This run uses the ASAP7 PDK with modified .lib files. The gates' delay, capacitance and power values were changed, so the results differ from those of the original ASAP7. The other PDK files (.lef, .gds, wire RC) are unchanged.

[src/rtl/lsu_pkg.sv]
// Shared definitions for the load/store unit.
//   mem_size_t  : funct3 size/sign codes (111 has no member and is illegal)
//   lsu_err_t   : completion status reported on err
//   lsu_state_t : access FSM states
package lsu_pkg;

  typedef enum logic [2:0] {
    MEM_B  = 3'b000,
    MEM_H  = 3'b001,
    MEM_W  = 3'b010,
    MEM_D  = 3'b011,
    MEM_BU = 3'b100,
    MEM_HU = 3'b101,
    MEM_WU = 3'b110
  } mem_size_t;

  typedef enum logic [1:0] {
    ERR_OK         = 2'b00,
    ERR_MISALIGNED = 2'b01,
    ERR_TIMEOUT    = 2'b10,
    ERR_ILLEGAL    = 2'b11
  } lsu_err_t;

  typedef enum logic [1:0] {
    ST_IDLE = 2'b00,
    ST_REQ  = 2'b01,
    ST_WAIT = 2'b10,
    ST_DONE = 2'b11
  } lsu_state_t;

  // Lane mask of an access at offset 0: 1, 2, 4 or 8 bytes.
  function automatic logic [7:0] size_lanes(input logic [1:0] sz);
    case (sz)
      2'd0:    size_lanes = 8'h01;
      2'd1:    size_lanes = 8'h03;
      2'd2:    size_lanes = 8'h0F;
      default: size_lanes = 8'hFF;
    endcase
  endfunction

endpackage

[src/rtl/lsu_align.sv]
// Byte-lane alignment for the load/store unit (purely combinational).
// Ports:
//   funct3     in  3  : size/sign code
//   is_store   in  1  : store access (unsigned store codes are illegal)
//   offset     in  3  : addr[2:0]
//   data       in  64 : store operand (store side) or raw read data (load side)
//   be         out 8  : byte enables for the access
//   wdata      out 64 : data shifted into its byte lanes
//   rdata_ext  out 64 : data shifted down and sign/zero extended
//   misaligned out 1  : offset not a multiple of the access size
//   illegal    out 1  : funct3 111, or unsigned code on a store
module lsu_align
  import lsu_pkg::*;
(
  input  logic [2:0]  funct3,
  input  logic        is_store,
  input  logic [2:0]  offset,
  input  logic [63:0] data,
  output logic [7:0]  be,
  output logic [63:0] wdata,
  output logic [63:0] rdata_ext,
  output logic        misaligned,
  output logic        illegal
);

  logic [63:0] shifted;

  always_comb begin
    be        = size_lanes(funct3[1:0]) << offset;
    wdata     = data << {offset, 3'b000};
    shifted   = data >> {offset, 3'b000};
    illegal   = (funct3 == 3'b111) || (is_store && funct3[2]);

    // An aligned access can never straddle the 8-byte word.
    case (funct3[1:0])
      2'd0:    misaligned = 1'b0;
      2'd1:    misaligned = offset[0];
      2'd2:    misaligned = |offset[1:0];
      default: misaligned = |offset;
    endcase

    case (funct3)
      MEM_B:   rdata_ext = {{56{shifted[7]}},  shifted[7:0]};
      MEM_H:   rdata_ext = {{48{shifted[15]}}, shifted[15:0]};
      MEM_W:   rdata_ext = {{32{shifted[31]}}, shifted[31:0]};
      MEM_BU:  rdata_ext = {56'd0, shifted[7:0]};
      MEM_HU:  rdata_ext = {48'd0, shifted[15:0]};
      MEM_WU:  rdata_ext = {32'd0, shifted[31:0]};
      default: rdata_ext = shifted;
    endcase
  end

endmodule

[src/rtl/mem_access_unit.sv]
// Multicycle load/store unit driving a request/grant/response data port.
// Ports:
//   clk, reset (async, active-low)
//   start, is_store, funct3, addr, store_data : access command (sampled in IDLE)
//   busy, done, err, load_data                : status back to the control FSM
//   mem_req, mem_we, mem_addr, mem_be, mem_wdata, mem_gnt, mem_rvalid, mem_rdata
//   dbg_state                                 : current FSM state
// Handshake: mem_req is held with stable we/addr/be/wdata until the cycle
// mem_gnt is seen high (transfer accepted); mem_req drops the next cycle.
// Exactly one mem_rvalid per granted request, no earlier than the cycle after
// grant; rvalid outside WAIT is ignored.
module mem_access_unit
  import lsu_pkg::*;
#(
  parameter int ADDR_W  = 64,
  parameter int TIMEOUT = 255
)(
  input  logic              clk,
  input  logic              reset,
  input  logic              start,
  input  logic              is_store,
  input  logic [2:0]        funct3,
  input  logic [ADDR_W-1:0] addr,
  input  logic [63:0]       store_data,
  output logic              busy,
  output logic              done,
  output logic [1:0]        err,
  output logic [63:0]       load_data,
  output logic              mem_req,
  output logic              mem_we,
  output logic [ADDR_W-1:0] mem_addr,
  output logic [7:0]        mem_be,
  output logic [63:0]       mem_wdata,
  input  logic              mem_gnt,
  input  logic              mem_rvalid,
  input  logic [63:0]       mem_rdata,
  output logic [1:0]        dbg_state
);

  localparam int CNT_W = (TIMEOUT < 2) ? 1 : $clog2(TIMEOUT + 1);
  localparam logic [CNT_W-1:0] TIMEOUT_C = CNT_W'(TIMEOUT);

  lsu_state_t        state_q, state_d;
  logic              is_store_q;
  logic [2:0]        funct3_q;
  logic [2:0]        off_q;
  logic [CNT_W-1:0]  cnt_q;
  lsu_err_t          err_q;
  logic [63:0]       load_data_q;
  logic [ADDR_W-1:0] mem_addr_q;
  logic [7:0]        mem_be_q;
  logic [63:0]       mem_wdata_q;

  // One aligner serves both directions: in IDLE it sees the incoming
  // command, afterwards the latched command and the read data.
  logic        idle;
  logic [2:0]  al_f3;
  logic        al_store;
  logic [2:0]  al_off;
  logic [63:0] al_data;
  logic [7:0]  al_be;
  logic [63:0] al_wdata;
  logic [63:0] al_rdata;
  logic        al_misaligned;
  logic        al_illegal;

  always_comb begin
    idle     = (state_q == ST_IDLE);
    al_f3    = idle ? funct3        : funct3_q;
    al_store = idle ? is_store      : is_store_q;
    al_off   = idle ? addr[2:0]     : off_q;
    al_data  = idle ? store_data    : mem_rdata;
  end

  lsu_align u_align (
    .funct3     (al_f3),
    .is_store   (al_store),
    .offset     (al_off),
    .data       (al_data),
    .be         (al_be),
    .wdata      (al_wdata),
    .rdata_ext  (al_rdata),
    .misaligned (al_misaligned),
    .illegal    (al_illegal)
  );

  // State register.
  always_ff @(posedge clk or negedge reset) begin
    if (!reset) state_q <= ST_IDLE;
    else        state_q <= state_d;
  end

  // Next-state logic.
  always_comb begin
    state_d = state_q;
    case (state_q)
      ST_IDLE: if (start) state_d = (al_illegal || al_misaligned) ? ST_DONE : ST_REQ;
      ST_REQ:  if (mem_gnt) state_d = ST_WAIT;
      ST_WAIT: if (mem_rvalid || cnt_q == TIMEOUT_C) state_d = ST_DONE;
      ST_DONE: state_d = ST_IDLE;
      default: state_d = ST_IDLE;
    endcase
  end

  // Command latches, timeout counter and result registers.
  always_ff @(posedge clk or negedge reset) begin
    if (!reset) begin
      is_store_q  <= 1'b0;
      funct3_q    <= 3'd0;
      off_q       <= 3'd0;
      cnt_q       <= '0;
      err_q       <= ERR_OK;
      load_data_q <= 64'd0;
      mem_addr_q  <= '0;
      mem_be_q    <= 8'd0;
      mem_wdata_q <= 64'd0;
    end else begin
      case (state_q)
        ST_IDLE: begin
          if (start) begin
            is_store_q  <= is_store;
            funct3_q    <= funct3;
            off_q       <= addr[2:0];
            cnt_q       <= '0;
            mem_addr_q  <= {addr[ADDR_W-1:3], 3'b000};
            mem_be_q    <= al_be;
            mem_wdata_q <= al_wdata;
            // Illegal outranks misaligned.
            if (al_illegal)         err_q <= ERR_ILLEGAL;
            else if (al_misaligned) err_q <= ERR_MISALIGNED;
            else                    err_q <= ERR_OK;
          end
        end
        ST_WAIT: begin
          if (mem_rvalid) begin
            if (!is_store_q) load_data_q <= al_rdata;
          end else if (cnt_q == TIMEOUT_C) begin
            err_q <= ERR_TIMEOUT;
          end else begin
            cnt_q <= cnt_q + CNT_W'(1);
          end
        end
        default: ;
      endcase
    end
  end

  assign busy      = (state_q != ST_IDLE);
  assign done      = (state_q == ST_DONE);
  assign mem_req   = (state_q == ST_REQ);
  assign mem_we    = mem_req & is_store_q;
  assign mem_addr  = mem_addr_q;
  assign mem_be    = mem_be_q;
  assign mem_wdata = mem_wdata_q;
  assign err       = err_q;
  assign load_data = load_data_q;
  assign dbg_state = state_q;

endmodule

[config.mk]
export PLATFORM = asap7
export DESIGN_NAME = mem_access_unit
export DESIGN_NICKNAME = d
export VERILOG_FILES = /design/src/rtl/lsu_pkg.sv /design/src/rtl/lsu_align.sv /design/src/rtl/mem_access_unit.sv
export SDC_FILE = /design/constraint.sdc
export NUM_CORES = 1
export LEC_CHECK = 0
export BC_NLDM_LIB_FILES = /design/modified/asap7sc7p5t_AO_RVT_FF_nldm_211120.lib /design/modified/asap7sc7p5t_INVBUF_RVT_FF_nldm_220122.lib /design/modified/asap7sc7p5t_OA_RVT_FF_nldm_211120.lib /design/modified/asap7sc7p5t_SIMPLE_RVT_FF_nldm_211120.lib /design/modified/asap7sc7p5t_SEQ_RVT_FF_nldm_220123.lib
export BUFFER_PORTS_ARGS = -buffer_cell BUFx2_ASAP7_75t_R
export CORE_MARGIN = 1
export CORE_UTILIZATION = 60
export CORNER = BC
export DETAILED_ROUTE_END_ITERATION = 10
export PLACE_DENSITY = 0.88
export SLEW_MARGIN = 20
export SYNTH_ARGS = -nofsm -noshare
export SYNTH_HDL_FRONTEND = slang
export SYNTH_SLANG_ARGS = --single-unit
export TNS_END_PERCENT = 10
[constraint.sdc]
# times in ps, capacitances in fF
create_clock -name clk -period 700 [get_ports clk]
set_input_delay 140 -clock clk [delete_from_list [all_inputs] [get_ports clk]]
set_output_delay 140 -clock clk [all_outputs]
set_load 1 [all_outputs]
[asap7_excerpts/config.mk]
# From asap7/config.mk (excerpt)
# The design's config.mk overrides what is set with ?=.
export DONT_USE_CELLS          = *x1p*_ASAP7* *xp*_ASAP7*
export DONT_USE_CELLS          += SDF* ICG*
export IO_PLACER_H             ?= M4
export IO_PLACER_V             ?= M5
export MIN_ROUTING_LAYER       ?= M2
export MIN_CLK_ROUTING_LAYER   ?= M4
export MAX_ROUTING_LAYER       ?= M7
[asap7_excerpts/tech.lef]
# From asap7/lef/asap7_tech_1x_201209.lef (excerpt)
LAYER M1
  TYPE ROUTING ;
  DIRECTION VERTICAL ;
  PITCH 0.036 ;
  WIDTH 0.018 ;
END M1
LAYER M2
  TYPE ROUTING ;
  DIRECTION HORIZONTAL ;
  WIDTH 0.018 ;
  PITCH 0.045 0.036 ;
END M2
LAYER M3
  TYPE ROUTING ;
  DIRECTION VERTICAL ;
  PITCH 0.036 ;
  WIDTH 0.018 ;
END M3
LAYER M4
  TYPE ROUTING ;
  DIRECTION HORIZONTAL ;
  PITCH 0.048 ;
  WIDTH 0.024 ;
END M4
LAYER M5
  TYPE ROUTING ;
  DIRECTION VERTICAL ;
  PITCH 0.048 ;
  WIDTH 0.024 ;
END M5
LAYER M6
  TYPE ROUTING ;
  DIRECTION HORIZONTAL ;
  PITCH 0.064 ;
  WIDTH 0.032 ;
END M6
LAYER M7
  TYPE ROUTING ;
  DIRECTION VERTICAL ;
  PITCH 0.064 ;
  WIDTH 0.032 ;
  TYPE ROUTING ;
  DIRECTION VERTICAL ;
END M7
# From asap7/lef/asap7sc7p5t_28_R_1x_220121a.lef (excerpt)
SITE asap7sc7p5t
  CLASS CORE ;
  SIZE 0.054 BY 0.270 ;
END asap7sc7p5t
[asap7_excerpts/setRC.tcl]
# From asap7/setRC.tcl (excerpt)
# Resistance in kohm and capacitance in fF, per um of wire. Final timing uses extracted values instead.
set_layer_rc -layer M2 -resistance 4.62311E-02 -capacitance 1.84542E-01
set_layer_rc -layer M3 -resistance 3.63251E-02 -capacitance 1.53955E-01
set_layer_rc -layer M4 -resistance 2.03083E-02 -capacitance 1.89434E-01
set_layer_rc -layer M5 -resistance 1.93005E-02 -capacitance 1.71593E-01
set_layer_rc -layer M6 -resistance 1.18619E-02 -capacitance 1.76146E-01
set_layer_rc -layer M7 -resistance 1.25311E-02 -capacitance 1.47030E-01
set_wire_rc -signal -resistance 3.23151E-02 -capacitance 1.73323E-01
set_wire_rc -clock -resistance 5.13971E-02 -capacitance 1.44549E-01
[asap7_excerpts/modified/cells.lib]
/* modified .lib (not the original values) */
/* An excerpt, not the whole library; the values are the modified ones that the flow read. It holds,
   for a selection of cell families, the type with the most total area after synthesis of the first
   run. It also covers part of the worst setup path after layout of the first run. Delay tables are
   given for some arcs of that path, cut to the rows and columns near its slews and loads. Where
   several tables fit an arc's edges, the slowest sets its delay; tables that set no delay on this
   path are left out. The other tables are samples, cut to their first index points. All files have
   the units and conditions of the first. Other cells, attributes and tables are omitted. */
/* /design/modified/asap7sc7p5t_AO_RVT_FF_nldm_211120.lib (modified) */
library (asap7sc7p5t_AO_RVT_FF_nldm_211120) {
  delay_model : table_lookup;
  capacitive_load_unit (1,ff);
  leakage_power_unit : "1pW";
  time_unit : "1ps";
  voltage_unit : "1V";
  nom_voltage : 0.77;
  lu_table_template (delay_template_7x7_x1) {
    variable_1 : input_net_transition;
    variable_2 : total_output_net_capacitance;
  }
  power_lut_template (power_template_7x7_x1) {
    variable_1 : input_transition_time;
    variable_2 : total_output_net_capacitance;
  }
  cell (AO21x1_ASAP7_75t_R) {
    area : 0.08748;
    leakage_power () {
      value : 69.7128;
    }
    pin (Y) {
      direction : output;
      function : "(A1 * A2) + (B)";
      timing () {
        related_pin : "B";
        timing_sense : positive_unate;
        timing_type : combinational;
        when : "(!A1 * A2)";
        cell_fall (delay_template_7x7_x1) {
          index_1 ("5, 10, 20, 40");
          index_2 ("0.72, 1.44, 2.88");
          values ( \
            "22.7786, 26.0967, 31.8612", \
            "24.4731, 27.7938, 33.5412", \
            "27.6477, 31.0015, 36.7835", \
            "32.55, 36.0319, 41.9328" \
          );
        }
      }
      internal_power () {
        related_pin : "B";
        when : "(!A1 * !A2)";
        rise_power (power_template_7x7_x1) {
          index_1 ("5, 10");
          index_2 ("0.72, 1.44");
          values ( \
            "0.0959135, 0.100426", \
            "0.0913081, 0.0950211" \
          );
        }
      }
    }
    pin (A1) {
      direction : input;
      capacitance : 0.626208;
    }
    pin (A2) {
      direction : input;
      capacitance : 0.640515;
    }
    pin (B) {
      direction : input;
      capacitance : 0.640808;
    }
  }
}
/* /design/modified/asap7sc7p5t_INVBUF_RVT_FF_nldm_220122.lib (modified) */
library (asap7sc7p5t_INVBUF_RVT_FF_nldm_211120) {
  lu_table_template (delay_template_7x7_x1) {
    variable_1 : input_net_transition;
    variable_2 : total_output_net_capacitance;
  }
  cell (BUFx2_ASAP7_75t_R) {
    area : 0.0729;
    leakage_power () {
      value : 48.708;
    }
    pin (Y) {
      direction : output;
      function : "A";
    }
    pin (A) {
      direction : input;
      capacitance : 0.502027;
    }
  }
  cell (BUFx6f_ASAP7_75t_R) {
    area : 0.1458;
    pin (Y) {
      direction : output;
      function : "A";
      timing () {
        related_pin : "A";
        timing_sense : positive_unate;
        timing_type : combinational;
        cell_fall (delay_template_7x7_x1) {
          index_1 ("20, 40, 80");
          index_2 ("46.08, 92.16");
          values ( \
            "51.3218, 78.1212", \
            "58.3308, 85.1261", \
            "68.275, 95.1406" \
          );
        }
      }
    }
    pin (A) {
      direction : input;
      capacitance : 1.15985;
    }
  }
  cell (INVx1_ASAP7_75t_R) {
    area : 0.04374;
    leakage_power () {
      value : 24.4622;
    }
    pin (Y) {
      direction : output;
      function : "!A";
      timing () {
        related_pin : "A";
        timing_sense : negative_unate;
        timing_type : combinational;
        cell_rise (delay_template_7x7_x1) {
          index_1 ("5, 10, 20");
          index_2 ("0.72, 1.44, 2.88");
          values ( \
            "6.38359, 8.81087, 13.5639", \
            "8.20021, 10.8778, 15.6094", \
            "10.7711, 14.3277, 19.9321" \
          );
        }
      }
    }
    pin (A) {
      direction : input;
      capacitance : 0.629019;
    }
  }
}
/* /design/modified/asap7sc7p5t_OA_RVT_FF_nldm_211120.lib (modified) */
library (asap7sc7p5t_OA_RVT_FF_nldm_211120) {
  lu_table_template (delay_template_7x7_x1) {
    variable_1 : input_net_transition;
    variable_2 : total_output_net_capacitance;
  }
  cell (OA211x2_ASAP7_75t_R) {
    area : 0.11664;
    leakage_power () {
      value : 48.3428;
    }
    pin (Y) {
      direction : output;
      function : "(A1 * B * C) + (A2 * B * C)";
      timing () {
        related_pin : "B";
        timing_sense : positive_unate;
        timing_type : combinational;
        when : "(A1 * A2 * C)";
        cell_fall (delay_template_7x7_x1) {
          index_1 ("80, 160");
          index_2 ("1.44, 2.88");
          values ( \
            "82.7613, 87.9755", \
            "110.975, 116.783" \
          );
        }
      }
    }
    pin (A1) {
      direction : input;
      capacitance : 0.530343;
    }
    pin (A2) {
      direction : input;
      capacitance : 0.559011;
    }
    pin (B) {
      direction : input;
      capacitance : 0.428277;
    }
    pin (C) {
      direction : input;
      capacitance : 0.438316;
    }
  }
}
/* /design/modified/asap7sc7p5t_SIMPLE_RVT_FF_nldm_211120.lib (modified) */
library (asap7sc7p5t_SIMPLE_RVT_FF_nldm_250407) {
  lu_table_template (delay_template_7x7) {
    variable_1 : input_net_transition;
    variable_2 : total_output_net_capacitance;
  }
  power_lut_template (power_template_7x7) {
    variable_1 : input_transition_time;
    variable_2 : total_output_net_capacitance;
  }
  cell (AND2x2_ASAP7_75t_R) {
    area : 0.08748;
    pin (Y) {
      direction : output;
      function : "(A * B)";
      timing () {
        related_pin : "A";
        timing_sense : positive_unate;
        timing_type : combinational;
        cell_fall (delay_template_7x7) {
          index_1 ("40, 80, 160");
          index_2 ("23.04, 46.08");
          values ( \
            "57.6809, 87.4224", \
            "66.5387, 96.2564", \
            "79.3006, 109.062" \
          );
        }
      }
    }
    pin (A) {
      direction : input;
      capacitance : 0.576838;
    }
    pin (B) {
      direction : input;
      capacitance : 0.588551;
    }
  }
  cell (AND3x1_ASAP7_75t_R) {
    area : 0.08748;
    cell_leakage_power : 36.7549;
    leakage_power () {
      value : 36.7549;
    }
    pin (Y) {
      direction : output;
      function : "(A * B * C)";
      internal_power () {
        related_pin : "C";
        rise_power (power_template_7x7) {
          index_1 ("5, 10");
          index_2 ("0.72, 1.44, 2.88");
          values ( \
            "0.445414, 0.45751, 0.472106", \
            "0.43228, 0.444245, 0.458887" \
          );
        }
      }
    }
    pin (A) {
      direction : input;
      capacitance : 0.666388;
    }
    pin (B) {
      direction : input;
      capacitance : 0.624696;
    }
    pin (C) {
      direction : input;
      capacitance : 0.658325;
    }
  }
  cell (NAND2x1_ASAP7_75t_R) {
    area : 0.08748;
    cell_leakage_power : 30.6696;
    leakage_power () {
      value : 30.6696;
    }
    pin (Y) {
      direction : output;
      function : "(!A) + (!B)";
      timing () {
        related_pin : "A";
        timing_sense : negative_unate;
        timing_type : combinational;
        cell_rise (delay_template_7x7) {
          index_1 ("5, 10, 20");
          index_2 ("0.72, 1.44");
          values ( \
            "7.98759, 10.0499", \
            "9.6758, 11.7504", \
            "12.6631, 15.1316" \
          );
        }
      }
    }
    pin (A) {
      direction : input;
      capacitance : 1.1653;
    }
    pin (B) {
      direction : input;
      capacitance : 1.16699;
    }
  }
  cell (NOR2x1_ASAP7_75t_R) {
    area : 0.08748;
    cell_leakage_power : 27.065;
    leakage_power () {
      value : 27.065;
    }
    pin (Y) {
      direction : output;
      function : "(!A * !B)";
      timing () {
        related_pin : "A";
        timing_sense : negative_unate;
        timing_type : combinational;
        cell_rise (delay_template_7x7) {
          index_1 ("5, 10");
          index_2 ("0.72, 1.44");
          values ( \
            "9.12969, 11.6715", \
            "10.7696, 13.3926" \
          );
        }
      }
    }
    pin (A) {
      direction : input;
      capacitance : 1.01318;
    }
    pin (B) {
      direction : input;
      capacitance : 1.0269;
    }
  }
  cell (OR3x1_ASAP7_75t_R) {
    area : 0.08748;
    cell_leakage_power : 50.9647;
    leakage_power () {
      value : 50.9647;
    }
    pin (Y) {
      direction : output;
      function : "(A) + (B) + (C)";
      timing () {
        related_pin : "A";
        timing_sense : positive_unate;
        timing_type : combinational;
        cell_rise (delay_template_7x7) {
          index_1 ("5, 10");
          index_2 ("0.72, 1.44, 2.88");
          values ( \
            "9.3864, 11.3421, 15.0079", \
            "10.7087, 12.6669, 16.3396" \
          );
        }
      }
    }
    pin (A) {
      direction : input;
      capacitance : 0.810582;
    }
    pin (B) {
      direction : input;
      capacitance : 0.760352;
    }
    pin (C) {
      direction : input;
      capacitance : 0.801372;
    }
  }
  cell (TIEHIx1_ASAP7_75t_R) {
    area : 0.04374;
    cell_leakage_power : 0.363235;
    leakage_power () {
      value : 0.363235;
    }
    pin (H) {
      direction : output;
      function : "1";
    }
  }
  cell (XOR2x2_ASAP7_75t_R) {
    area : 0.16038;
    cell_leakage_power : 100.941;
    leakage_power () {
      value : 100.941;
    }
    pin (Y) {
      direction : output;
      function : "(A * !B) + (!A * B)";
      timing () {
        related_pin : "A";
        timing_sense : non_unate;
        timing_type : combinational;
        cell_rise (delay_template_7x7) {
          index_1 ("5, 10");
          index_2 ("1.44, 2.88, 5.76");
          values ( \
            "36.3799, 40.4514, 47.3824", \
            "38.6908, 42.7688, 49.6984" \
          );
        }
      }
    }
    pin (A) {
      direction : input;
      capacitance : 1.0257;
    }
    pin (B) {
      direction : input;
      capacitance : 1.11419;
    }
  }
}
/* /design/modified/asap7sc7p5t_SEQ_RVT_FF_nldm_220123.lib (modified) */
library (asap7sc7p5t_SEQ_RVT_FF_nldm_220123) {
  lu_table_template (delay_template_7x7) {
    variable_1 : input_net_transition;
    variable_2 : total_output_net_capacitance;
  }
  power_lut_template (passive_power_template_7x1) {
    variable_1 : input_transition_time;
  }
  cell (DFFASRHQNx1_ASAP7_75t_R) {
    area : 0.37908;
    leakage_power () {
      value : 116.309;
    }
    pin (QN) {
      direction : output;
      function : "IQN";
      timing () {
        related_pin : "CLK";
        timing_sense : non_unate;
        timing_type : rising_edge;
        cell_fall (delay_template_7x7) {
          index_1 ("10, 20, 40");
          index_2 ("0.72, 1.44, 2.88, 5.76");
          values ( \
            "38.4351, 42.3977, 48.7774, 58.5041", \
            "41.2654, 45.2216, 51.6101, 61.3373", \
            "45.457, 49.4099, 55.7891, 65.5242" \
          );
        }
      }
    }
    pin (CLK) {
      direction : input;
      capacitance : 0.578625;
      internal_power () {
        when : "(!D * !RESETN * !SETN * !QN)";
        rise_power (passive_power_template_7x1) {
          index_1 ("5, 10, 20");
          values ( \
            "0.237495, 0.234059, 0.23073" \
          );
        }
      }
    }
    pin (D) {
      direction : input;
      capacitance : 0.716943;
    }
    pin (RESETN) {
      direction : input;
      capacitance : 0.923345;
    }
    pin (SETN) {
      direction : input;
      capacitance : 1.33913;
    }
    ff (IQN,IQNN) {
      clear : "!SETN";
      clocked_on : "CLK";
      next_state : "!D";
      preset : "!RESETN";
    }
  }
}
(results with the modified .lib)
# Word-level counts from Yosys, hierarchy flattened
# Cells that the tools add are included.
# word_totals
out_inout_bits	208
elab_cells	72
register_bits	216
# op_classes
n_shift	3
n_eq_ne	18
n_addsub	1
n_mux	22
n_reduce_logical	16
n_bitwise	2
# op_table
op	count
64-bit case mux with 6 select lines	1
64-bit two-way mux	1
64-bit by 6-bit left shift with 64-bit output	1
64-bit by 6-bit right shift with 64-bit output	1
8-bit two-way mux	3
8-bit case mux with 3 select lines	1
2-bit two-way mux	8
8-bit case mux with 2 select lines	1
3-bit equality test, second input constant	4
2-bit != test, second input constant	5
8-bit by 1-bit adder with 8-bit output, second input constant	1
8-bit equality test, second input constant	1
2-bit case mux with 4 select lines	1
4-bit AND reduction	2
8-bit by 3-bit left shift with 8-bit output	1
2-bit equality test, second input constant	3
3-bit two-way mux	2
3-bit AND reduction	2
2-bit by 1-bit equality test with 1-bit output, second input constant	2
2-bit logical NOT	2
2-bit case mux with 2 select lines	1
2-bit nonzero test	2
3-bit by 1-bit equality test with 1-bit output, second input constant	1
3-bit by 2-bit equality test with 1-bit output, second input constant	1
other kinds (11)	14

# Logic depth before layout (Yosys ltp)
# Gate-level depths: netlist of the first run.
# depth
ltp_word	8
depth_mapped	13

# By module
# A second synthesis of the first run with hierarchy kept.
# hier_totals
hier_cells	1879
hier_area_um2	226.792
# by_module_without_submodules
module	cells_each	n_inst	area_each_um2
mem_access_unit	1113	1	151.340
lsu_align	766	1	75.452

# Least setup slack after synthesis of the first run
# Ideal clock, no wire load.
# synth_timing
path_type	input-to-reg
from	input port addr[0]
to	register load_data_q[60] (netlist: load_data[60])
path_stages	11
path_buffers	4
slack_ps	262.8
setup_time_ps	8.0
t_required_ps	692.0
arrival_ps	429.1
cell_sequence	BUFx2 -> BUFx2 -> AND2x2 -> AO21x1 -> AO21x1 -> AO22x2 -> OAI21x1 -> AND3x1 -> BUFx6f -> BUFx12f -> AOI22x1
# synth_via
elab_chain_cells	3
# synth_rtl
element	line	text
start, declared	mem_access_unit.sv:23	input logic [ADDR_W-1:0] addr,
3-bit two-way mux	mem_access_unit.sv:71	al_off = idle ? addr[2:0] : off_q;
64-bit by 6-bit right shift with 64-bit output	lsu_align.sv:31	shifted = data >> {offset, 3'b000};
64-bit case mux with 6 select lines	lsu_align.sv:42	case (funct3)
end signal, assigned	mem_access_unit.sv:136	if (!is_store_q) load_data_q <= al_rdata;
end, declared	mem_access_unit.sv:49	logic [63:0] load_data_q;
# Every way passes these cells.
# A chain may end at the register's enable or synchronous reset.

# Worst setup path after layout of the first run
# layout_timing
from	register state_q[1] (netlist: dbg_state[1])
to	register load_data_q[12] (netlist: load_data[12])
# layout_via
elab_chain_cells	4
# layout_rtl
element	line	text
start, declared	mem_access_unit.sv:43	lsu_state_t state_q, state_d;
start signal, assigned	mem_access_unit.sv:90	else state_q <= state_d;
2-bit logical NOT	mem_access_unit.sv:68	idle = (state_q == ST_IDLE);
64-bit two-way mux (tied with other cells)	mem_access_unit.sv:72	al_data = idle ? store_data : mem_rdata;
64-bit by 6-bit right shift with 64-bit output (tied with other cells)	lsu_align.sv:31	
64-bit case mux with 6 select lines	lsu_align.sv:42	
# Several ways; a longest one is shown, not always the timed one.

# The excerpt's cells in the synthesized netlist of the first run
# synth_cells_by_type
lib_cell	count	area_um2
DFFASRHQNx1	216	81.881
AO21x1	251	21.957
AND3x1	142	12.422
INVx1	256	11.197
AND2x2	125	10.935
BUFx2	123	8.967
OA211x2	63	7.348
OR3x1	42	3.674
NAND2x1	40	3.499
NOR2x1	34	2.974
BUFx6f	4	0.583
XOR2x2	3	0.481
TIEHIx1	1	0.044
other types (27)	415	51.613
all cells	1715	217.577

# Cell delays on the worst setup path of the routed design of the first run
# Loads are pin plus wire capacitance. Wire resistance can move a delay away from a plain table lookup.
# layout_path_start
path_type	reg-to-reg
launch_clock_arrival_ps	115.6
# layout_arcs
lib_cell	pins	edges	wire_delay_in_ps	input_slew_ps	fanout	load_fF	cell_delay_ps	t_out_ps
DFFASRHQNx1	CLK->QN	rise->fall	0.0	17.8	2	2.43	48.9	164.5
BUFx6f	A->Y	fall->fall	0.1	25.1	87	78.67	50.5	215.2
AO21x1	A1->Y	fall->fall	20.3	133.5	14	11.18	92.3	327.8
AND2x2	A->Y	fall->fall	0.7	93.8	50	39.71	82.3	410.8
OA211x2	B->Y	fall->fall	15.3	133.6	2	1.79	103.0	529.1
AO21x1	B->Y	fall->fall	0.2	26.4	3	2.58	37.0	566.3
OA211x2	A2->Y	fall->fall	0.4	27.3	1	0.72	46.4	613.1
AO21x1	B->Y	fall->fall	0.0	17.1	1	0.76	26.9	640.0
OA22x2	B2->Y	fall->fall	0.1	11.3	1	0.85	33.3	673.4
# layout_capture
arrival_ps	673.4
t_required_ps	806.2
slack_ps	132.8

(results with the modified .lib)
==> results.md, run 1 <==
* Ys async rst share at 1.000
* Die width at 21.04 µm
* Post-synth design cell area at between 200 and 250 µm²
* Worst Path Buf+Inv at 1
* CTS Buffer Depth at 3
* GR Overflow Total at 0
* Synth warn at 1
* Syn_area_per_cell at 0.1269 µm²
* CTS Root Cell: BUFx4
* Hold crit path type: in2async
* Total leakage power at 82.08 nW
* Worst-path cell chain: BUFx6f, AO21x1, AND2x2, OA211x2, AO21x1, OA211x2, AO21x1, OA22x2
* WP data required at 806 ps
* Critical path's top delay family: compound AO/OA/AOI/OAI gates
* Clock Sinks at 216
* First-pass GRT wire length at about 9.7 mm
* Sum Neg Setup Slack at 0 ps
* Post-Layout Cell Count at between 2k and 2.5k
* Layout cell share with drive strength beyond 1 at 0.3636
* Area of the die at 442.8 µm²
* Drt pass-1 iters at 6
* Clock latency on the worst-skew pair at 116 ps
* Fmax at 1.763 GHz
* Max-slew headroom at 0.2643
* CP Launch Type: flop
* Final WL at 6.646 mm
* PwrDens at 14380 nW/µm²
* Final Skew at 8.466 ps
* Status: complete, no violations
* Residual DRC at 0
* Setup CP Type: reg2reg
* Slew @ Worst Pin at 235.4 ps
* Most frequent CP cell: AO21x1
* RSZ-0062 raised after global routing: no
* I/O pin count at 409
* Diodes inserted at 0
* CTS tree: built
* Largest net degree at the start of global routing at ~90
* Htree depth at 1
* Area Overhead vs Synth at 18.77%
* Crit path DAT at 673 ps
* Post-CTS resize count at 0
* Vias per cell at 8.161
* Max-cap violation count at 0
* Final core occ at 0.7193
* # placed instances at 2348
* Drt wl/cell at 2.771 µm
* Vias at 19.57k
* Vias in the first global route at about 17k
* Setup violators final at 0
* Final period utilization at 0.8103
* Max IR drop VDD at 0.005868 V
* Initial Util at 0.6056
* Post-CTS setup buffers at 0
* Num CTS Buffers at 30
* Fin nets at 2441
* All-Layer GR Usage at 0.1756
* Min cycle time layout at 567.2 ps
* Design Area, Final at 258.4 µm²
* Cell Area, Placed at approximately 250 µm²
* Max stage delay on crit path at 103 ps
* Unique masters post-synth at 40
* Clock transition at path regs at 18 ps
* Initial drt markers at 739
* Final Hold Fails at 0
* Cell Rows at 70
* WHS at 43.51 ps
* Worst path slowest cell: OA211x2
* Hold Buf Count CTS at 0
* Most used DFF post-synth: DFFASRHQNx1
* Final antenna-violating net count at 0
* Post-Syn Instances at 1715
* Kind of end point of the critical path: flop
* Yosys reg bits at 216
* Crit-path max FO at 87
* I/O Buffers at 405
* Die height at 21.04 µm
* Register area share after synthesis at 0.3763
* RD Place Congestion at ~0.65
* Max-slew violation count at 0
* DPL Wire Length at 5.055 mm
* CORE AREA at 359.3 µm²
==> power breakdown <==
group | switching (mW) | total [mW] | leakage [nW] | internal (mW)
registers | 0.113 | 0.662 | 15.0 | 0.549
clock network | 0.183 | 0.417 | 3.57 | 0.234
logic | 1.50 | 2.64 | 63.5 | 1.14
total | 1.79 | 3.72 | 82.1 | 1.92
==> cell families after synthesis <==
family | Yosys count | synth area share
and+or+nand+nor | 465 | 0.1917
other | 2 | 0.0004021
buffers and inverters | 413 | 0.1102
xor gates and xnor gates | 3 | 0.002211
AOI/OAI and AO/OA | 616 | 0.3192
DFF | 216 | 0.3763
==> cell usage in the layout (no fill, tap or decap), types with 20 or more instances in the layout <==
cell type,synthesis,layout
NAND2x1,40,39
BUFx3,23,32
AO32x1,22,22
OA211x2,63,63
AOI22x1,52,52
BUFx8,0,28
DFFASRHQNx1,216,216
AND2x2,125,125
INVx1,256,256
AND3x1,142,141
OR2x2,38,38
OR3x1,42,42
OR4x1,21,20
AO21x1,251,251
NOR2x1,34,34
AO221x1,23,23
BUFx2,123,404
OA21x2,69,69
TIEHIx1,1,216
AOI21x1,43,43
==> stage by stage <==
stage	setup WS, ps	power (mW)
6_report	132.8	3.717
5_1_grt	116.3	3.815
4_1_cts	145.2	3.669
3_5_place_dp	146.1	3.250
3_3_place_gp	154.9	3.224
2_1_floorplan	262.8	2.791
==> final timing paths <==
check	startpoint	end	slack, ps	cells after the start
max in group asynchronous	reset	mem_wdata[3]$_DFFE_PN0P_	480	2
min in group clk	load_data[61]$_DFFE_PN0P_	load_data[61]$_DFFE_PN0P_	45	1
worst min register to register	load_data[61]$_DFFE_PN0P_	load_data[61]$_DFFE_PN0P_	45	1
worst min-delay path	reset	load_data[55]$_DFFE_PN0P_	44	1
worst max register to register	dbg_state[1]$_DFFE_PN0P_	load_data[12]$_DFFE_PN0P_	133	8
worst max-delay path	dbg_state[1]$_DFFE_PN0P_	load_data[12]$_DFFE_PN0P_	133	8
==> flip-flops by register name, summed over array words and instances (netlist names) <==
name / count
load_data: 64
mem_wdata: 64
mem_addr: 61
cnt_q: 8
mem_be: 8
funct3_q: 3
off_q: 3
dbg_state: 2
err: 2
is_store_q: 1
==> cell usage after synthesis (2+ instances only) <==
cell type / number / share of area
INVx1: 256 / 0.051
AO21x1: 251 / 0.10
DFFASRHQNx1: 216 / 0.38
AND3x1: 142 / 0.057
AND2x2: 125 / 0.050
BUFx2: 123 / 0.041
OA21x2: 69 / 0.032
OA211x2: 63 / 0.034
AOI22x1: 52 / 0.035
AOI21x1: 43 / 0.023
OR3x1: 42 / 0.017
NAND2x1: 40 / 0.016
OR2x2: 38 / 0.015
NOR2x1: 34 / 0.014
AO221x1: 23 / 0.015
BUFx3: 23 / 0.0092
AO32x1: 22 / 0.012
OR4x1: 21 / 0.0099
AO22x1: 19 / 0.011
OAI21x1: 18 / 0.0096
AND4x1: 14 / 0.0066
AO31x2: 14 / 0.015
OAI22x1: 13 / 0.0087
AO222x2: 11 / 0.0088
OA22x2: 9 / 0.0060
AOI211x1: 7 / 0.0056
BUFx6f: 4 / 0.0027
BUFx12f: 3 / 0.0036
NOR3x1: 3 / 0.0022
OR5x1: 3 / 0.0016
XOR2x2: 3 / 0.0022
BUFx4f: 2 / 0.0011
NAND3x1: 2 / 0.0015
==> routing by layer <==
layer / vias to the layer above / routed length (µm) / global-route usage / share of wire
M2: 10120 / 1734 / 0.3746 / 0.26
M4: 356 / 1343 / 0.07343 / 0.20
M6: 0 / 1 / 0 / 0.00015
M5: 2 / 450 / 0.06738 / 0.068
M7: - / 0 / 0 / 0
M3: 2333 / 3116 / 0.3501 / 0.47
M1: 6763 / - / - / -
==> layout make-up <==
class                      count  area (µm²)
clock buffer                  49       7.334
fill                        1828       100.8
inverter                     257       11.27
multi-input combinational   1084       111.7
sequential                   216       81.88
clock inverter                 1     0.08748
tie                          219       9.579
tap                          140       4.082
timing repair buffer         432       32.46
Power figures use the tool's default switching activity.
==> run 2, diff against run 1 <==
- CORE_UTILIZATION: 60 -> 50
- PLACE_DENSITY: 0.88 -> 0.79
- clock period: 700 -> 460 ps (I/O delays scaled with it)
(results with the modified .lib)
==> results.md, run 2 (synthesis gave the netlist of run 1 again) <==
* Drt pass-1 iters at 4 (was 6)
* Initial Util at 0.5100 (was 0.6056)
* Max-slew violation count at 0 (unchanged)
* RSZ-0062 raised after global routing: no (unchanged)
* Vias at 19.82k (was 19.57k)
* Residual DRC at 0 (unchanged)
* Post-Layout Cell Count at 2455 (was 2398)
* Post-CTS resize count at 0 (unchanged)
* Diodes inserted at 0 (unchanged)
* Crit path DAT at 558 ps (was 673 ps)
* CTS Buffer Depth at 3 (unchanged)
* Largest net degree at the start of global routing at 113 (was 88)
* Final WL at 7.047 mm (was 6.646 mm)
* Status: complete, no violations (unchanged)
* Final core occ at 0.6177 (was 0.7193)
* Hold path depth at 2
* Die width at 22.86 µm (was 21.04 µm)
* Setup violators final at 0 (unchanged)
* Max-slew headroom at 0.4524 (was 0.2643)
* GR Overflow Total at 0 (unchanged)
* First-pass GRT wire length at 10.21 mm (was 9.709 mm)
* CTS Root Cell: BUFx4 (unchanged)
* Setup CP Type: reg2reg (unchanged)
* Most common cell after layout, fill and taps aside: BUFx2 (unchanged)
* Design Area, Final at 263.5 µm² (was 258.4 µm²)
* Num CTS Buffers at 30 (unchanged)
* RR Startpoint: dbg_state[1]$_DFFE_PN0P_ (unchanged)
* Reg2reg path depth at 7 (was 8)
* Hold Startpoint: addr[1]
* Kind of end point of the critical path: flop (unchanged)
* Drt wl/cell at 2.870 µm (was 2.771 µm)
* Area of the die at 522.6 µm² (was 442.8 µm²)
* WP data required at 568 ps (was 806 ps)
* WHS at 5.802 ps (was 43.51 ps)
* CTS tree: built (unchanged)
* Clock transition at path regs at 19 ps (was 18 ps)
* Fmax at 2.221 GHz (was 1.763 GHz)
* Cell Area, Placed at 255.2 µm² (was 251.0 µm²)
* Post-place setup slack at 23.41 ps (was 146.1 ps)
* Die height at 22.86 µm (was 21.04 µm)
* All-Layer GR Usage at 0.1552 (was 0.1756)
* Endpoint with the worst hold slack: off_q[1]$_DFFE_PN0P_
* Total Power at 5.723 mW (was 3.717 mW)
* Final Hold Fails at 0 (unchanged)
* Cell Rows at 76 (was 70)
* Setup WS post-layout at 9.753 ps (was 132.8 ps)
* Vias in the first global route at 17.16k (was 17.36k)
* Final antenna-violating net count at 0 (unchanged)
* Htree depth at 1 (unchanged)
* Final Skew at 8.667 ps (was 8.466 ps)
* I/O Buffers at 405 (unchanged)
* CP Launch Type: flop (unchanged)
* Total leakage power at 84.45 nW (was 82.08 nW)
* Max IR drop VDD at 0.009577 V (was 0.005868 V)
* Vias per cell at 8.074 (was 8.161)
* Crit-path max FO at 36 (was 87)
* # placed instances at 2399 (was 2348)
* I/O pin count at 409 (unchanged)
* Min cycle time layout at 450.2 ps (was 567.2 ps)
* DPL Wire Length at 5.536 mm (was 5.055 mm)
* Sum Neg Setup Slack at 0 ps (unchanged)
* Layout cell share with drive strength beyond 1 at 0.3760 (was 0.3636)
* Fin nets at 2487 (was 2441)
* RD Place Congestion at 0.6531 (was 0.6520)
* RR Endpoint: load_data[31]$_DFFE_PN0P_ (was load_data[12]$_DFFE_PN0P_)
* Clock Sinks at 216 (unchanged)
* Slew @ Worst Pin at 175.2 ps (was 235.4 ps)
* Area Overhead vs Synth at 21.11% (was 18.77%)
* Max-cap violation count at 0 (unchanged)
* Hold crit path type: in2reg (was in2async)
* FF-to-FF setup slack at 10 ps (was 133 ps)
* Clock latency on the worst-skew pair at 118 ps (was 116 ps)
* CORE AREA at 426.6 µm² (was 359.3 µm²)
* Final period utilization at 0.9788 (was 0.8103)
* PwrDens at 21720 nW/µm² (was 14380 nW/µm²)
* Initial drt markers at 649 (was 739)
* Commonest cells after routing, fill and taps aside: BUFx2, INVx1, AO21x1 (unchanged)
-- run 2: worst max-delay path: stages (launching register included) --
cell and delay, ps:
DFFASRHQNx1 63, BUFx3 60, AOI21x1 37, AO21x1 77
BUFx3 66, OA211x2 73, NOR2x1 16, AOI22x1 21
-- run 2: cell type report --
| type | count | area (µm²) |
|---|---|---|
| flip-flops and latches | 216 | 81.88 |
| inverters | 257 | 11.27 |
| multi-input cells | 1084 | 111.7 |
| clock inverters | 2 | 0.3937 |
| clock buffers | 47 | 6.926 |
| well taps | 152 | 4.432 |
| repair buffers | 478 | 37.30 |
| tie cells | 219 | 9.579 |
| fillers | 2292 | 163.1 |
-- run 2: worst max path at each step --
stage	from	end	slack, ps	cells past startpoint
2_1_floorplan	addr[0]	load_data[60]$_DFFE_PN0P_	71	11
3_3_place_gp	addr[0]	load_data[63]$_DFFE_PN0P_	30	9
3_5_place_dp	addr[0]	load_data[63]$_DFFE_PN0P_	23	9
4_1_cts	dbg_state[1]$_DFFE_PN0P_	load_data[63]$_DFFE_PN0P_	22	9
5_1_grt	dbg_state[1]$_DFFE_PN0P_	load_data[30]$_DFFE_PN0P_	5	9
6_report	dbg_state[1]$_DFFE_PN0P_	load_data[31]$_DFFE_PN0P_	10	7
-- run 2: timing repair --
| action | CTS | global route |
|---|---|---|
| setup buffers | 0 | 1 |
| hold endpoints to repair | 2 | 10 |
| setup endpoints to repair | 0 | 1 |
| hold buffers | 2 | 2 |
-- run 2: where the power goes --
part | internal (mW) | switching (mW) | total [mW]
Sequential | 0.835 | 0.179 | 1.01
Clock | 0.337 | 0.283 | 0.620
Combinational | 1.78 | 2.31 | 4.09
-- run 2: per-layer routing --
layer	up-vias	GRT usage	wire length (µm)
M7	-	0.001496	7
M5	6	0.05002	369
M2	10500	0.3398	2079
M4	316	0.05786	1220
M3	2140	0.3124	3369
M1	6854	-	-
M6	2	0	1
==> run 3, diff against run 2 <==
- RECOVER_POWER: not set -> 25
(results with the modified .lib)
==> results.md, run 3 (synthesis gave the netlist of run 1 again) <==
* Max stage delay on crit path at 77 ps (about the same)
* Most frequent CP cell: BUFx3 (unchanged)
* CTS tree: built (unchanged)
* Die width at 22.86 µm (unchanged)
* Hold crit path type: in2reg (unchanged)
* Setup WS post-layout at 10.40 ps (was 9.753 ps)
* Num CTS Buffers at 30 (unchanged)
* CTS Root Cell: BUFx4 (unchanged)
* Fillcell total at 2299 (was 2292)
* Worst-path cell chain: BUFx3, AOI21x1, AO21x1, BUFx3, OA211x2, NOR2x1, AOI22x1 (unchanged)
* Status: complete, no violations (unchanged)
* Die height at 22.86 µm (unchanged)
* Most common cell after layout, fill and taps aside: BUFx2 (unchanged)
* Post-CTS resize count at 0 (unchanged)
* Worst Path Buf+Inv at 2 (unchanged)
* Clock transition at path regs at 19 ps (about the same)
* Setup CP Type: reg2reg (unchanged)
* Kind of end point of the critical path: flop (unchanged)
* Cell Rows at 76 (unchanged)
* Diodes inserted at 0 (unchanged)
* Max-cap violation count at 0 (unchanged)
* Vias in the first global route at 17.16k (unchanged)
* CP Launch Type: flop (unchanged)
* Largest net degree at the start of global routing at 113 (unchanged)
* Max-slew headroom at 0.02217 (was 0.4524)
* Initial drt markers at 637 (was 649)
* Initial Util at 0.5100 (unchanged)
* PwrDens at 21770 nW/µm² (was 21720 nW/µm²)
* Post-Layout Cell Count at 2455 (unchanged)
* RD Place Congestion at 0.6531 (unchanged)
* I/O pin count at 409 (unchanged)
* Final antenna-violating net count at 0 (unchanged)
* Final Skew at 9.226 ps (was 8.667 ps)
* Max-slew violation count at 0 (unchanged)
* # placed instances at 2399 (unchanged)
* Total leakage power at 84.01 nW (was 84.45 nW)
* Final period utilization at 0.9774 (was 0.9788)
* Clock latency on the worst-skew pair at 119 ps (was 118 ps)
* Drt pass-1 iters at 5 (was 4)
* CTS Buffer Depth at 3 (unchanged)
* Area of the die at 522.6 µm² (unchanged)
* WHS at 6.352 ps (was 5.802 ps)
* Post-place setup slack at 23.41 ps (unchanged)
* Clock Sinks at 216 (unchanged)
* Final WL at 7.053 mm (was 7.047 mm)
* I/O Buffers at 405 (unchanged)
* CORE AREA at 426.6 µm² (unchanged)
* Drt wl/cell at 2.873 µm (was 2.870 µm)
* Setup violators final at 0 (unchanged)
* Residual DRC at 0 (unchanged)
* RSZ-0062 raised after global routing: no (unchanged)
* Area Overhead vs Synth at 20.80% (was 21.11%)
* Worst path slowest cell: AO21x1 (unchanged)
* WP data required at 568 ps (about the same)
* Fin nets at 2487 (unchanged)
* First-pass GRT wire length at 10.21 mm (unchanged)
* Commonest cells after routing, fill and taps aside: BUFx2, INVx1, AO21x1 (unchanged)
* Vias at 19.79k (was 19.82k)
* Min cycle time layout at 449.6 ps (was 450.2 ps)
* GR Overflow Total at 0 (unchanged)
* Layout cell share with drive strength beyond 1 at 0.3760 (unchanged)
* Crit-path max FO at 36 (unchanged)
* Vias per cell at 8.062 (was 8.074)
* DPL Wire Length at 5.536 mm (unchanged)
* Crit path DAT at 557 ps (was 558 ps)
* Max IR drop VDD at 0.009594 V (was 0.009577 V)
* Critical path's top delay family: compound AO/OA/AOI/OAI gates (unchanged)
* Slew @ Worst Pin at 312.9 ps (was 175.2 ps)
* Htree depth at 1 (unchanged)
* Final Hold Fails at 0 (unchanged)
* Sum Neg Setup Slack at 0 ps (unchanged)
* All-Layer GR Usage at 0.1552 (unchanged)
* Total Power at 5.721 mW (was 5.723 mW)
* Fmax at 2.224 GHz (was 2.221 GHz)
## run 3: changes by cell type in the layout (fill, tap and decap cells not counted)
cell     change
BUFx2        +8
BUFx3        -5
BUFx16f      -2
BUFx8        -1
## run 3: per-stage QoR
step                        util  cell area, µm²
final                     0.6161           262.8
after global routing      0.6161           262.8
after CTS                 0.6156           262.6
after detailed placement  0.5981           255.2
after global placement    0.5981           255.2
after floorplan                -           227.1
## run 3: path summary, 6_finish.rpt
kind	slack, ps	start	to	depth (start not counted)
worst max-delay path	10	dbg_state[1]$_DFFE_PN0P_	load_data[31]$_DFFE_PN0P_	7
worst min-delay path	6	addr[1]	off_q[1]$_DFFE_PN0P_	2
worst max register to register	10	dbg_state[1]$_DFFE_PN0P_	load_data[31]$_DFFE_PN0P_	7
worst min register to register	45	load_data[32]$_DFFE_PN0P_	load_data[32]$_DFFE_PN0P_	1
max in group asynchronous	226	reset	off_q[0]$_DFFE_PN0P_	4
min in group asynchronous	29	reset	funct3_q[1]$_DFFE_PN0P_	3
## run 3: power by group
group          switching, mW  total, mW  internal, mW
combinational           2.31       4.09          1.78
sequential             0.179       1.01         0.836
clock                  0.283      0.620         0.337
total                   2.77       5.72          2.95
## run 3: cell type report
| cell class | count | area [µm²] | area share |
|---|---|---|---|
| repair buffers | 478 | 36.63 | 0.1393 |
| inverters | 257 | 11.27 | 0.04288 |
| well taps | 152 | 4.432 | 0.01686 |
| clock buffers | 47 | 6.926 | 0.02635 |
| tie cells | 219 | 9.579 | 0.03645 |
| flip-flops and latches | 216 | 81.88 | 0.3115 |
| multi-input cells | 1084 | 111.7 | 0.4251 |
| clock inverters | 2 | 0.3937 | 0.001498 |
## run 3: repair_timing
action	in CTS	in global routing
hold buffers	2	2
hold endpoints to repair	2	10
setup buffers	0	1
endpoints found under the setup margin	0	1
## run 3: per-layer routing
layer,vias up,track usage,routed length (µm)
M3,2154,0.3124,3370
M2,10470,0.3398,2058
M4,308,0.05786,1234
M6,2,0,0
M7,-,0.001496,7
M1,6854,-,-
M5,2,0.05002,382
